<file path="src/rtl/app_div_unsigned8by6_seq.sv">
// app_div_unsigned8by6_seq: iterative restoring unsigned divider.
// It produces one quotient bit per clock. Operands and results use valid/ready handshakes.
// Optional build macro DIV_EARLY_EXIT_EN: when dividend < divisor, the block skips the
// iterative loop and gives the result one cycle after the accept edge.
module app_div_unsigned8by6_seq #(
  parameter int WIDTH_N = 8,
  parameter int WIDTH_D = 6
) (
  input  logic               clk,
  input  logic               rst,
  input  logic               in_valid,
  output logic               in_ready,
  input  logic [WIDTH_N-1:0] dividend,
  input  logic [WIDTH_D-1:0] divisor,
  output logic               out_valid,
  input  logic               out_ready,
  output logic [WIDTH_N-1:0] quotient,
  output logic [WIDTH_D-1:0] remainder,
  output logic               div_by_zero
);

  localparam int CW = $clog2(WIDTH_N + 1);

  typedef enum logic [1:0] {IDLE, BUSY, DONE} state_t;

  state_t             state_reg;
  // The dividend shifts out of the MSB while quotient bits shift in at the LSB.
  logic [WIDTH_N-1:0] dq_reg;
  logic [WIDTH_D-1:0] dvsr_reg;
  // One bit wider than the divisor so the shifted-in trial value always fits.
  logic [WIDTH_D:0]   rem_reg;
  logic [CW-1:0]      cnt_reg;

  logic [WIDTH_D:0]   shifted;
  logic [WIDTH_D+1:0] trial;
  logic               trial_neg;
  logic [WIDTH_D:0]   rem_step;
  logic [WIDTH_N-1:0] dq_step;
  logic               accept;
  logic               early_exit;

  assign accept = in_valid && in_ready;

`ifdef DIV_EARLY_EXIT_EN
  assign early_exit = (divisor != '0) && (dividend < WIDTH_N'(divisor));
`else
  assign early_exit = 1'b0;
`endif

  // One restoring step: shift in the next dividend bit, then trial-subtract the divisor.
  always_comb begin
    shifted   = {rem_reg[WIDTH_D-1:0], dq_reg[WIDTH_N-1]};
    trial     = {1'b0, shifted} - {2'b00, dvsr_reg};
    trial_neg = trial[WIDTH_D+1];
    rem_step  = trial_neg ? shifted : trial[WIDTH_D:0];
    dq_step   = {dq_reg[WIDTH_N-2:0], ~trial_neg};
  end

  // Control FSM, datapath registers and registered outputs.
  always_ff @(posedge clk or posedge rst) begin
    if (rst) begin
      state_reg   <= IDLE;
      dq_reg      <= '0;
      dvsr_reg    <= '0;
      rem_reg     <= '0;
      cnt_reg     <= '0;
      in_ready    <= 1'b1;
      out_valid   <= 1'b0;
      quotient    <= '0;
      remainder   <= '0;
      div_by_zero <= 1'b0;
    end else begin
      case (state_reg)
        IDLE: begin
          if (accept) begin
            dq_reg   <= dividend;
            dvsr_reg <= divisor;
            rem_reg  <= '0;
            cnt_reg  <= CW'(WIDTH_N);
            in_ready <= 1'b0;
            if (divisor == '0) begin
              // A zero divisor is resolved at once with the saturated result.
              state_reg   <= DONE;
              out_valid   <= 1'b1;
              quotient    <= '1;
              remainder   <= dividend[WIDTH_D-1:0];
              div_by_zero <= 1'b1;
            end else if (early_exit) begin
              state_reg   <= DONE;
              out_valid   <= 1'b1;
              quotient    <= '0;
              remainder   <= dividend[WIDTH_D-1:0];
              div_by_zero <= 1'b0;
            end else begin
              state_reg <= BUSY;
            end
          end
        end
        BUSY: begin
          dq_reg  <= dq_step;
          rem_reg <= rem_step;
          cnt_reg <= cnt_reg - CW'(1);
          if (cnt_reg == CW'(1)) begin
            // The last step's result goes straight to the output registers.
            state_reg   <= DONE;
            out_valid   <= 1'b1;
            quotient    <= dq_step;
            remainder   <= rem_step[WIDTH_D-1:0];
            div_by_zero <= 1'b0;
          end
        end
        DONE: begin
          if (out_ready) begin
            state_reg <= IDLE;
            out_valid <= 1'b0;
            in_ready  <= 1'b1;
          end
        end
        default: begin
          state_reg <= IDLE;
          out_valid <= 1'b0;
          in_ready  <= 1'b1;
        end
      endcase
    end
  end

endmodule
</file>
<file path="config.mk">
export PLATFORM = asap7
export DESIGN_NAME = app_div_unsigned8by6_seq
export DESIGN_NICKNAME = d
export VERILOG_FILES = /design/src/rtl/app_div_unsigned8by6_seq.sv
export SDC_FILE = /design/constraint.sdc
export NUM_CORES = 1
export LEC_CHECK = 0
export ABC_AREA = 1
export BUFFER_PORTS_ARGS = -buffer_cell BUFx4_ASAP7_75t_R
export CORE_UTILIZATION = 62
export CORNER = BC
export CTS_CLUSTER_SIZE = 30
export DETAILED_ROUTE_END_ITERATION = 8
export GPL_TIMING_DRIVEN = 0
export PLACE_DENSITY = 0.84
export REMOVE_ABC_BUFFERS = 1
export SETUP_SLACK_MARGIN = 40.0
export SYNTH_ARGS = -nofsm -noshare
export SYNTH_HDL_FRONTEND = slang
export SYNTH_SLANG_ARGS = --single-unit
export TNS_END_PERCENT = 10
</file>
<file path="constraint.sdc">
# times in ps, capacitances in fF
create_clock -name clk -period 440 [get_ports clk]
set_clock_uncertainty 20 [all_clocks]
set_input_delay 88 -clock clk [delete_from_list [all_inputs] [get_ports clk]]
set_output_delay 88 -clock clk [all_outputs]
set_load 2 [all_outputs]
</file>
==> impl_summary.log, run 1 <==
[metrics] result of the run: complete, no violations
[metrics] Initial Utilization: 64.9%
[metrics] f_max: 3.13 GHz
[metrics] Max transition margin: 14.1%
[metrics] cell area after synthesis: 38.1 um^2
[metrics] largest vdd supply drop: 5.43 mV
[metrics] first-pass GRT wire length: 1040 um
[metrics] cells along the critical path: INVx3 > NOR2x2 > INVx5 > OA21x2 > NAND2x2 > NOR2x2 > INVx4 > NOR2x1 > AOI21x1
[metrics] overflow left after global routing: 0
[metrics] Worst Path Required: 449 ps
[metrics] category of the critical setup timing path: register to register
[metrics] hold violation total from the final report: 0
[metrics] Most Frequent Cell on Critical Path: NOR2x2_ASAP7_75t_R
[metrics] clock tree from TritonCTS: built
[metrics] worst reg2reg startpoint: state_reg[1]
[metrics] Arrival @ worst endpoint: 329 ps
[metrics] most common cell after layout, fill and taps aside: INVx1_ASAP7_75t_R
[metrics] Die Outline Area: 96.8 um^2
[metrics] hold path startpoint: out_valid
[metrics] drt drc: 0
[metrics] maximum fanout count along the critical path: 25
[metrics] # Post-CTS Setup Buffers: 0
[metrics] final setup fails: 0
[metrics] routability congestion estimate: 0.586
[metrics] starting DRC count in detailed routing: 27
[metrics] total power consumption of the routed design: 0.00109 W
[metrics] diode count: 0
[metrics] Final TNS setup: 0 ps
[metrics] area added between synthesis and finish: 17.5%
[metrics] number of nets at the end of the flow: 376
[metrics] DP Wirelength: 471 um
[metrics] worst slack after detailed placement: 129 ps
[metrics] clk sinks: 43
[metrics] number of global-route vias before repair: 2393
[metrics] Placed Instances: 406
[metrics] ratio of cells with drive above 1 in the final layout: 21.2%
[metrics] leakage dissipation: 21.2 nW
[metrics] unrepaired setup endpoints after global routing: false
[metrics] CP endpoint kind: register
[metrics] fraction of synthesis flops using an asynchronous set or reset pin: 100%
[metrics] maximum single-stage delay on the critical path: 69 ps
[metrics] Clock Latency Late Sink: 42 ps
[metrics] slowest stage cell, crit path: DFFASRHQNx1_ASAP7_75t_R
[metrics] post-synthesis average cell area: 0.135 um^2
[metrics] transition time at the pin with the least slew margin: 275 ps
[metrics] final instance count without filler cells: 414
[metrics] Vert. Die Dim: 9.84 um
[metrics] Clock Root Buffer: BUFx2_ASAP7_75t_R
[metrics] final routed wirelength across all metal layers: 609 um
[metrics] Register-to-Register Setup Slack: 120 ps
[metrics] register bit count reported by yosys: 43
[metrics] Site Rows: 28
[metrics] drt wl/cell: 1.47 um
[metrics] number of instances on the worst hold path: 1
[metrics] register area share after synthesis: 42.8%
[metrics] count of H-tree levels built during CTS: 2
[metrics] worst r2r path cells: 9
[metrics] Final ANT Viol Nets: 0
[metrics] Yosys Warn Count: 1
[metrics] total routing usage reported by global routing: 8.15%
[metrics] largest net degree at the start of global routing: 44
[metrics] final cell area excluding filler cells: 44.8 um^2
[metrics] Core ar.: 58.8 um^2
[metrics] top library cells by usage in the layout, fill and taps aside: INVx1_ASAP7_75t_R (47), NOR2x1_ASAP7_75t_R (45), DFFASRHQNx1_ASAP7_75t_R (43), TIEHIx1_ASAP7_75t_R (43), BUFx4_ASAP7_75t_R (34)
[metrics] clock-pin transition on the worst setup and hold timing paths: 32 ps
[metrics] hold path endpoint: out_valid
[metrics] CP Launch Type: register
[metrics] number of gates resized after cts: 0
[metrics] Pre-Repair DR Iteration Count: 4
[metrics] unique cell type count in the Yosys netlist: 29
[metrics] total clock buffers created by CTS: 5
[metrics] number of port buffers: 34
[metrics] Post-synth top flop: DFFASRHQNx1_ASAP7_75t_R
[metrics] Die Span X: 9.84 um
[metrics] classification of the worst-slack hold path: register to register
[metrics] Hold-fix buffers, CTS: 0
[metrics] kind of cell adding the most delay to the critical path: simple AND/OR/NAND/NOR gates
[metrics] min Tclk post-route: 320 ps
[metrics] total number of vias: 2547
[metrics] Bufs and invs on worst path: 3
[metrics] fin worst setup slack: 120 ps
[metrics] portion of the clock cycle consumed by the worst path in the final layout: 72.7%
[metrics] end of the worst register-to-register path: remainder[2]
[metrics] # Max-Cap Violations: 0
[metrics] IO Count: 35
[metrics] Longest Clk Path Bufs: 2
[metrics] power density cells: 24400 nW/um^2
[metrics] Slew Viols, Final: 0
[metrics] Placement Cell Area: 44.1 um^2
[metrics] detail-routed via count per cell: 6.15
[metrics] number of standard cells after synthesis: 283
## logic make-up (layout without fill, tap and decap cells)
kind of cell | Yosys count | in the layout | synth area share, %
other | 1 | 43 | 0.115
flip-flops | 43 | 43 | 42.8
buffers and inverters | 59 | 92 | 8.49
AO/OA/AOI/OAI | 70 | 70 | 19.8
adder cells (fa/ha/maj) | 1 | 1 | 0.535
XOR/XNOR | 8 | 8 | 3.37
AND/OR/NAND/NOR | 101 | 101 | 25.0
## through the flow
stage                     util [%]  hold slack, ps
final                         76.2            19.3
after global routing          76.2            19.7
after CTS                     76.2            18.9
after detailed placement      75.1            18.8
after global placement        75.1            18.4
after floorplan                  -            17.1
## cell usage after synthesis (2+ instances only)
master	count	area share (%)
NOR2x1_ASAP7_75t_R	45	10
AND2x2_ASAP7_75t_R	14	3.2
INVx1_ASAP7_75t_R	47	5.4
OA211x2_ASAP7_75t_R	2	0.61
NAND2x1_ASAP7_75t_R	16	3.7
XOR2x2_ASAP7_75t_R	6	2.5
OR3x1_ASAP7_75t_R	2	0.46
AO21x1_ASAP7_75t_R	23	5.3
NOR3x1_ASAP7_75t_R	6	2.5
OA21x2_ASAP7_75t_R	3	0.80
NOR2x2_ASAP7_75t_R	2	0.76
DFFASRHQNx1_ASAP7_75t_R	43	43
AOI21x1_ASAP7_75t_R	21	6.4
NAND2x2_ASAP7_75t_R	2	0.76
AO32x1_ASAP7_75t_R	2	0.61
XNOR2x2_ASAP7_75t_R	2	0.84
OAI21x1_ASAP7_75t_R	17	5.2
BUFx2_ASAP7_75t_R	7	1.3
AND3x1_ASAP7_75t_R	13	3.0
## area by class of cell
cell class	count	area, um^2
clock buffer	5	0.365
sequential	43	16.3
clock inverter	3	0.277
multi-input combinational	180	18.5
tie	43	1.88
fill	340	14.0
inverter	50	2.32
timing repair buffer	34	3.47
tap	56	1.63
## where the power goes
group,switching [W],internal (W),leakage [nW]
sequential,0.0000803,0.000254,5.00
combinational,0.000382,0.000301,15.7
clock,0.0000541,0.0000208,0.429
## how the worst max path moves through the flow
stage | startpoint | end | cells after the start
floorplan | state_reg[1] | remainder[2] | 9
detailed placement | state_reg[1] | remainder[2] | 9
global route | state_reg[1] | remainder[2] | 9
global placement | state_reg[1] | remainder[2] | 9
finish | state_reg[1] | remainder[2] | 9
CTS | state_reg[1] | remainder[2] | 9
## layer usage
metal | vias to the layer above | global-route usage, % | routed length, um
M6 | 0 | 0 | 0
M7 | - | 0 | 0
M4 | 15 | 2.70 | 57
M3 | 142 | 16.1 | 297
M1 | 992 | - | -
M5 | 0 | 2.43 | 16
M2 | 1398 | 18.7 | 238
Note: power is estimated with default switching activity, not from simulation.
==> inputs of run 2 (changes only) <==
--- a/config.mk
+++ b/config.mk
@@ -5,14 +5,14 @@
 export SDC_FILE = /design/constraint.sdc
 export NUM_CORES = 1
 export LEC_CHECK = 0
-export ABC_AREA = 1
+export ABC_AREA = 0
 export BUFFER_PORTS_ARGS = -buffer_cell BUFx4_ASAP7_75t_R
-export CORE_UTILIZATION = 62
+export CORE_UTILIZATION = 58
 export CORNER = BC
 export CTS_CLUSTER_SIZE = 30
 export DETAILED_ROUTE_END_ITERATION = 8
 export GPL_TIMING_DRIVEN = 0
-export PLACE_DENSITY = 0.84
+export PLACE_DENSITY = 0.79
 export REMOVE_ABC_BUFFERS = 1
 export SETUP_SLACK_MARGIN = 40.0
 export SYNTH_ARGS = -nofsm -noshare
==> constraint.sdc (replaced) <==
# times in ps, capacitances in fF
create_clock -name clk -period 330 [get_ports clk]
set_clock_uncertainty 20 [all_clocks]
set_input_delay 66 -clock clk [delete_from_list [all_inputs] [get_ports clk]]
set_output_delay 66 -clock clk [all_outputs]
set_load 2 [all_outputs]
==> run 2 against run 1 <==
Worst setup slack lost 57 ps. Via count shrank 1.8%. Core utilization shrank 5.3 points. Count of clock-buffer cells in the layout grew 2. Combinational power grew 14%. Fmax grew 20%. Sequential share of layout area grew 0.87 points. Highest routed layer unchanged.
==> impl_summary.log, run 2 <==
[metrics] unique cell type count in the Yosys netlist: 36 (was 29)
[metrics] area added between synthesis and finish: 19.7% (was 17.5%)
[metrics] Clock Root Buffer: BUFx2_ASAP7_75t_R (unchanged)
[metrics] Die Span X: 9.94 um (was 9.84 um)
[metrics] post-synthesis average cell area: 0.146 um^2 (was 0.135 um^2)
[metrics] number of nets at the end of the flow: 346 (was 376)
[metrics] Final ANT Viol Nets: 0 (unchanged)
[metrics] maximum fanout count along the critical path: 16 (was 25)
[metrics] Slew Viols, Final: 0 (unchanged)
[metrics] IO Count: 35 (unchanged)
[metrics] category of the critical setup timing path: register to register (unchanged)
[metrics] hold violation total from the final report: 0 (unchanged)
[metrics] classification of the worst-slack hold path: register to register (unchanged)
[metrics] largest net degree at the start of global routing: 44 (unchanged)
[metrics] # Max-Cap Violations: 0 (unchanged)
[metrics] commonest cells in the synthesized netlist: DFFASRHQNx1_ASAP7_75t_R (43), INVx1_ASAP7_75t_R (36), NAND2x1_ASAP7_75t_R (21) (was INVx1_ASAP7_75t_R (47), NOR2x1_ASAP7_75t_R (45), DFFASRHQNx1_ASAP7_75t_R (43))
[metrics] fraction of synthesis flops using an asynchronous set or reset pin: 100% (unchanged)
[metrics] drt wl/cell: 1.68 um (was 1.47 um)
[metrics] total clock buffers created by CTS: 5 (unchanged)
[metrics] Vert. Die Dim: 9.94 um (was 9.84 um)
[metrics] clock tree from TritonCTS: built (unchanged)
[metrics] Site Rows: 29 (was 28)
[metrics] clock-pin transition on the worst setup and hold timing paths: 31 ps (was 32 ps)
[metrics] global routing M4 resource utilization: 2.40% (was 2.70%)
[metrics] first-pass GRT wire length: 1090 um (was 1040 um)
[metrics] power density cells: 30400 nW/um^2 (was 24400 nW/um^2)
[metrics] Placement Cell Area: 42.5 um^2 (was 44.1 um^2)
[metrics] largest cells by area after synthesis: DFFASRHQNx1_ASAP7_75t_R (45%), AOI21x1_ASAP7_75t_R (5.1%), NAND2x1_ASAP7_75t_R (5.0%) (was DFFASRHQNx1_ASAP7_75t_R (43%), NOR2x1_ASAP7_75t_R (10%), AOI21x1_ASAP7_75t_R (6.4%))
[metrics] count of H-tree levels built during CTS: 2 (unchanged)
[metrics] sum of routed wire segments on M2: 238 um (unchanged)
[metrics] final setup fails: 0 (unchanged)
[metrics] clk sinks: 43 (unchanged)
[metrics] Arrival @ worst endpoint: 277 ps (was 329 ps)
[metrics] drt drc: 0 (unchanged)
[metrics] CP endpoint kind: register (unchanged)
[metrics] largest vdd supply drop: 5.96 mV (was 5.43 mV)
[metrics] number of standard cells after synthesis: 251 (was 283)
[metrics] leakage dissipation: 21.6 nW (was 21.2 nW)
[metrics] Pre-Repair DR Iteration Count: 4 (unchanged)
[metrics] CP Launch Type: register (unchanged)
[metrics] global routing usage on M2: 17.9% (was 18.7%)
[metrics] Initial Utilization: 59.2% (was 64.9%)
[metrics] peak-usage layer in the global routing report: M3 (was M2)
[metrics] Max transition margin: 13.2% (was 14.1%)
[metrics] portion of the clock cycle consumed by the worst path in the final layout: 80.8% (was 72.7%)
[metrics] Worst Path Required: 340 ps (was 449 ps)
[metrics] final cell area excluding filler cells: 43.7 um^2 (was 44.8 um^2)
[metrics] Hold-fix buffers, CTS: 0 (unchanged)
[metrics] total routing usage reported by global routing: 8.53% (was 8.15%)
[metrics] cell area after synthesis: 36.5 um^2 (was 38.1 um^2)
[metrics] Final TNS setup: 0 ps (unchanged)
[metrics] Filler Cells Inserted: 339 (was 340)
[metrics] overflow left after global routing: 0 (unchanged)
[metrics] min Tclk post-route: 267 ps (was 320 ps)
[metrics] unrepaired setup endpoints after global routing: false (unchanged)
[metrics] DP Wirelength: 480 um (was 471 um)
[metrics] M3 Resource Use GR: 18.2% (was 16.1%)
[metrics] number of port buffers: 34 (unchanged)
[metrics] transition time at the pin with the least slew margin: 278 ps (was 275 ps)
[metrics] Core ar.: 61.7 um^2 (was 58.8 um^2)
[metrics] Clock Latency Late Sink: 41 ps (was 42 ps)
[metrics] top library cells by usage in the layout, fill and taps aside: DFFASRHQNx1_ASAP7_75t_R (43), TIEHIx1_ASAP7_75t_R (43), INVx1_ASAP7_75t_R (36) (was INVx1_ASAP7_75t_R (47), NOR2x1_ASAP7_75t_R (45), DFFASRHQNx1_ASAP7_75t_R (43), TIEHIx1_ASAP7_75t_R (43), BUFx4_ASAP7_75t_R (34))
[metrics] Die Outline Area: 98.7 um^2 (was 96.8 um^2)
[metrics] ratio of cells with drive above 1 in the final layout: 30.2% (was 21.2%)
[metrics] routed length on M3: 329 um (was 297 um)
[metrics] number of gates resized after cts: 0 (unchanged)
[metrics] starting DRC count in detailed routing: 55 (was 27)
[metrics] final routed wirelength across all metal layers: 649 um (was 609 um)
[metrics] total number of vias: 2500 (was 2547)
[metrics] cell type with the largest total area after synthesis: DFFASRHQNx1_ASAP7_75t_R (unchanged)
[metrics] proportion of netlist area held by the largest area contributor: 44.6% (was 42.8%)
[metrics] length of routed M4 wiring: 51 um (was 57 um)
[metrics] f_max: 3.75 GHz (was 3.13 GHz)
[metrics] register area share after synthesis: 44.6% (was 42.8%)
[metrics] register bit count reported by yosys: 43 (unchanged)
[metrics] result of the run: complete, no violations (unchanged)
[metrics] detail-routed via count per cell: 6.48 (was 6.15)
[metrics] cell with the most instances after synthesis: DFFASRHQNx1_ASAP7_75t_R (was INVx1_ASAP7_75t_R)
[metrics] diode count: 0 (unchanged)
[metrics] Post-synth top flop: DFFASRHQNx1_ASAP7_75t_R (unchanged)
[metrics] Longest Clk Path Bufs: 2 (unchanged)
[metrics] # Post-CTS Setup Buffers: 4 (was 0)
[metrics] routability congestion estimate: 0.543 (was 0.586)
[metrics] Yosys Warn Count: 1 (unchanged)
[metrics] number of global-route vias before repair: 2423 (was 2393)
[run 2: changes by cell type in the layout (fill, tap and decap cells not counted), sizes merged, moves of 9 or more]
cell / previous run / this run
INV: 53 / 39
AOI22: 1 / 11
NOR2: 47 / 8
OA21: 3 / 15
OA211: 2 / 11
OAI21: 17 / 8
[run 2: worst paths after layout]
path	from	to	slack [ps]	depth (start not counted)
worst min register to register	remainder[5]	remainder[5]	18	1
worst min-delay path	remainder[5]	remainder[5]	18	1
max in group asynchronous	rst	in_ready	122	2
min in group asynchronous	rst	quotient[2]	72	2
worst max-delay path	state_reg[0]	quotient[6]	63	7
worst max register to register	state_reg[0]	quotient[6]	63	7
[run 2: cell type report]
| type | instances | area, um^2 | area share [%] |
|---|---|---|---|
| clock buffer | 7 | 0.773 | 1.77 |
| clock inverter | 1 | 0.0729 | 0.167 |
| tie | 43 | 1.88 | 4.30 |
| inverter | 38 | 1.72 | 3.93 |
| tap | 58 | 1.69 | 3.87 |
| sequential | 43 | 16.3 | 37.3 |
| timing repair buffer | 38 | 3.82 | 8.73 |
| multi-input combinational | 158 | 17.5 | 40.0 |
[run 2: layer usage]
metal	vias up	part of all wire, %
M1	960	-
M2	1387	37
M3	127	51
M4	26	7.9
M5	0	4.5
M6	0	0
M7	-	0
[run 2: cell families after synthesis]
| kind of cell | Yosys count | synth area share (%) |
|---|---|---|
| compound gates | 87 | 27.8 |
| xor+xnor | 8 | 3.51 |
| fa+ha+maj | 3 | 1.28 |
| buf+inv | 49 | 7.42 |
| flops | 43 | 44.6 |
| other cells | 1 | 0.120 |
| simple gates | 60 | 15.3 |
[run 2: power breakdown]
part / internal (W) / leakage [nW] / switching [W]
Clock: 0.0000564 / 0.647 / 0.0000646
Combinational: 0.000375 / 15.9 / 0.000402
Sequential: 0.000329 / 5.11 / 0.000104
Total: 0.000761 / 21.6 / 0.000570
[run 2: worst max-delay path: stages (launching register included)]
cell and delay [ps]:
DFFASRHQNx1_ASAP7_75t_R 58, NAND2x1_ASAP7_75t_R 19, AO21x1_ASAP7_75t_R 19, AND2x2_ASAP7_75t_R 38, NAND2x2_ASAP7_75t_R 18, AO21x2_ASAP7_75t_R 43, AO32x1_ASAP7_75t_R 33, INVx1_ASAP7_75t_R 7
[run 2: metrics by stage]
step                utilization [%]  hold WS, ps  worst slack (ps)  std cells  power, W
floorplan                         -         17.2              50.7        282   0.00107
global placement               68.9         18.3              30.0        374   0.00119
detailed placement             68.9         18.5              28.8        374   0.00120
CTS                            70.9         18.2              63.3        386   0.00133
global route                   70.9         19.3              54.1        386   0.00138
finish                         70.9         17.9              63.3        386   0.00133
==> inputs of run 3 (changes only) <==
--- a/config.mk
+++ b/config.mk
@@ -5,14 +5,14 @@
 export SDC_FILE = /design/constraint.sdc
 export NUM_CORES = 1
 export LEC_CHECK = 0
-export ABC_AREA = 0
+export ABC_AREA = 1
 export BUFFER_PORTS_ARGS = -buffer_cell BUFx4_ASAP7_75t_R
-export CORE_UTILIZATION = 58
+export CORE_UTILIZATION = 59
 export CORNER = BC
 export CTS_CLUSTER_SIZE = 30
 export DETAILED_ROUTE_END_ITERATION = 8
 export GPL_TIMING_DRIVEN = 0
-export PLACE_DENSITY = 0.79
+export PLACE_DENSITY = 0.8
 export REMOVE_ABC_BUFFERS = 1
 export SETUP_SLACK_MARGIN = 40.0
 export SYNTH_ARGS = -nofsm -noshare
==> constraint.sdc (replaced) <==
# times in ps, capacitances in fF
create_clock -name clk -period 247 [get_ports clk]
set_clock_uncertainty 20 [all_clocks]
set_input_delay 49.4 -clock clk [delete_from_list [all_inputs] [get_ports clk]]
set_output_delay 49.4 -clock clk [all_outputs]
set_load 2 [all_outputs]
==> run 3 against run 2 <==
Combinational power up 100%. Cell area up 15%. Largest cell class unchanged. Die area up 2.1%. Critical endpoint is now remainder[1]. Global-route usage up 1.2 points. Fmax up 22%. Count of clock-buffer cells in the layout unchanged.
==> impl_summary.log, run 3 (synthesis results as in run 1) <==
[metrics] transition time at the pin with the least slew margin: 271 ps (was 278 ps)
[metrics] hold violation total from the final report: 0 (unchanged)
[metrics] Arrival @ worst endpoint: 226 ps (was 277 ps)
[metrics] drt wl/cell: 1.65 um (was 1.68 um)
[metrics] routability congestion estimate: 0.553 (was 0.543)
[metrics] drt drc: 0 (unchanged)
[metrics] Vert. Die Dim: 10.0 um (was 9.94 um)
[metrics] ratio of cells with drive above 1 in the final layout: 32.1% (was 30.2%)
[metrics] total routing usage reported by global routing: 9.74% (was 8.53%)
[metrics] Final Util: 80.2% (was 70.9%)
[metrics] top library cells by usage in the layout, fill and taps aside: INVx1_ASAP7_75t_R (45), DFFASRHQNx1_ASAP7_75t_R (43), TIEHIx1_ASAP7_75t_R (43), BUFx3_ASAP7_75t_R (43), NOR2x1_ASAP7_75t_R (42) (was DFFASRHQNx1_ASAP7_75t_R (43), TIEHIx1_ASAP7_75t_R (43), INVx1_ASAP7_75t_R (36))
[metrics] worst slack after detailed placement: -67.7 ps (was 28.8 ps)
[metrics] count of H-tree levels built during CTS: 2 (unchanged)
[metrics] Filler Cells Inserted: 319 (was 339)
[metrics] hold slack final: 4.11 ps (was 17.9 ps)
[metrics] Pre-Repair DR Iteration Count: 2 (was 4)
[metrics] DP Wirelength: 480 um (about the same)
[metrics] detail-routed via count per cell: 6.14 (was 6.48)
[metrics] Longest Clk Path Bufs: 2 (unchanged)
[metrics] portion of the clock cycle consumed by the worst path in the final layout: 88.5% (was 80.8%)
[metrics] Site Rows: 29 (unchanged)
[metrics] Placed Instances: 408 (was 374)
[metrics] largest vdd supply drop: 11.4 mV (was 5.96 mV)
[metrics] f_max: 4.57 GHz (was 3.75 GHz)
[metrics] final routed wirelength across all metal layers: 765 um (was 649 um)
[metrics] total number of vias: 2844 (was 2500)
[metrics] category of the critical setup timing path: register to register (unchanged)
[metrics] unrepaired setup endpoints after global routing: true (was false)
[metrics] starting DRC count in detailed routing: 60 (was 55)
[metrics] number of global-route vias before repair: 2705 (was 2423)
[metrics] result of the run: complete, no violations (unchanged)
[metrics] final setup fails: 0 (unchanged)
[metrics] hold path startpoint: divisor[0] (was remainder[5])
[metrics] worst setup path start: dq_reg[7] (was state_reg[0])
[metrics] power density cells: 46100 nW/um^2 (was 30400 nW/um^2)
[metrics] diode count: 0 (unchanged)
[metrics] leakage dissipation: 25.9 nW (was 21.6 nW)
[metrics] total clock buffers created by CTS: 5 (unchanged)
[metrics] Worst Path Required: 254 ps (was 340 ps)
[metrics] final instance count without filler cells: 463 (was 386)
[metrics] Die Span X: 10.0 um (was 9.94 um)
[metrics] number of nets at the end of the flow: 423 (was 346)
[metrics] CP endpoint kind: register (unchanged)
[metrics] classification of the worst-slack hold path: input port to register (was register to register)
[metrics] first-pass GRT wire length: 1240 um (was 1090 um)
[metrics] min Tclk post-route: 219 ps (was 267 ps)
[metrics] fin worst setup slack: 28.4 ps (was 63.3 ps)
[metrics] # Max-Cap Violations: 0 (unchanged)
[metrics] Final ANT Viol Nets: 0 (unchanged)
[metrics] footprint of the multi-input gates: 19.2 um^2 (was 17.5 um^2)
[metrics] largest net degree at the start of global routing: 44 (unchanged)
[metrics] Core ar.: 62.6 um^2 (was 61.7 um^2)
[metrics] Slew Viols, Final: 0 (unchanged)
[metrics] area added between synthesis and finish: 31.6% (was 19.7%)
[metrics] Max transition margin: 15.2% (was 13.2%)
[metrics] Clock Root Buffer: BUFx2_ASAP7_75t_R (unchanged)
[metrics] clock tree from TritonCTS: built (unchanged)
[metrics] clock-pin transition on the worst setup and hold timing paths: 29 ps (was 31 ps)
[metrics] Die Outline Area: 101 um^2 (was 98.7 um^2)
[metrics] CP Launch Type: register (unchanged)
[metrics] worst reg2reg startpoint: dq_reg[7] (was state_reg[0])
[metrics] Clock Latency Late Sink: 42 ps (was 41 ps)
[metrics] area occupied by registers: 16.3 um^2 (unchanged)
[metrics] Initial Utilization: 60.9% (was 59.2%)
[metrics] maximum fanout count along the critical path: 7 (was 16)
[metrics] most common cell after layout, fill and taps aside: INVx1_ASAP7_75t_R
[metrics] clk sinks: 43 (unchanged)
[metrics] overflow left after global routing: 0 (unchanged)
[metrics] number of port buffers: 34 (unchanged)
[metrics] IO Count: 35 (unchanged)
run 3: power breakdown:
group | total (W) | switching (W) | internal, W
Sequential | 0.000554 | 0.000100 | 0.000453
Combinational | 0.00159 | 0.000835 | 0.000755
Clock | 0.000170 | 0.0000922 | 0.0000775
run 3: metrics by stage:
| step | total power (W) | TNS [ps] | instance area [um^2] |
|---|---|---|---|
| final | 0.00231 | 0 | 50.2 |
| after global routing | 0.00239 | 0 | 50.2 |
| after CTS | 0.00224 | 0 | 49.4 |
| after detailed placement | 0.00182 | -842 | 44.2 |
| after global placement | 0.00181 | -757 | 44.2 |
| after floorplan | 0.00162 | -290 | 39.0 |
run 3: layout make-up:
cell class | count | area share (%)
Clock buffer | 7 | 1.54
Clock inverter | 1 | 0.639
Inverter | 50 | 4.71
Multi-Input combinational cell | 181 | 38.2
Sequential cell | 43 | 32.5
Tap cell | 58 | 3.37
Tie cell | 43 | 3.75
Timing Repair Buffer | 80 | 15.3
run 3: repair_timing:
action	4_1_cts	5_1_grt
gates resized for setup	6	5
setup buffers	41	5
setup endpoints to repair	35	26
cloned	1	0
pin swaps	12	7
hold buffers	0	0
run 3: routing by layer:
layer / global-route usage, % / wire [um] / share of wire, % / vias to the layer above
M1: - / - / - / 1086
M2: 20.7 / 253 / 33 / 1544
M3: 21.1 / 406 / 53 / 189
M4: 2.73 / 85 / 11 / 25
M5: 2.72 / 20 / 2.6 / 0
M6: 0 / 0 / 0 / 0
M7: 0 / 0 / 0 / -
run 3: final timing paths:
kind / to / slack [ps] / depth (start not counted)
setup / recovery: remainder[1] / 28 / 9
hold / removal: dvsr_reg[0] / 4 / 2
setup reg to reg: remainder[1] / 28 / 9
hold reg to reg: out_valid / 19 / 1
max in group asynchronous: in_ready / 65 / 2
min in group asynchronous: dvsr_reg[0] / 59 / 2
run 3: worst max-delay path, cell delays in order (launching register included):
cell	delay (ps)
DFFASRHQNx1_ASAP7_75t_R	48
INVx1_ASAP7_75t_R	14
NOR2x1_ASAP7_75t_R	16
NAND2x1_ASAP7_75t_R	13
AOI21x1_ASAP7_75t_R	13
OAI21x1_ASAP7_75t_R	21
BUFx6f_ASAP7_75t_R	21
AND2x2_ASAP7_75t_R	17
OAI21x1_ASAP7_75t_R	11
AOI21x1_ASAP7_75t_R	10
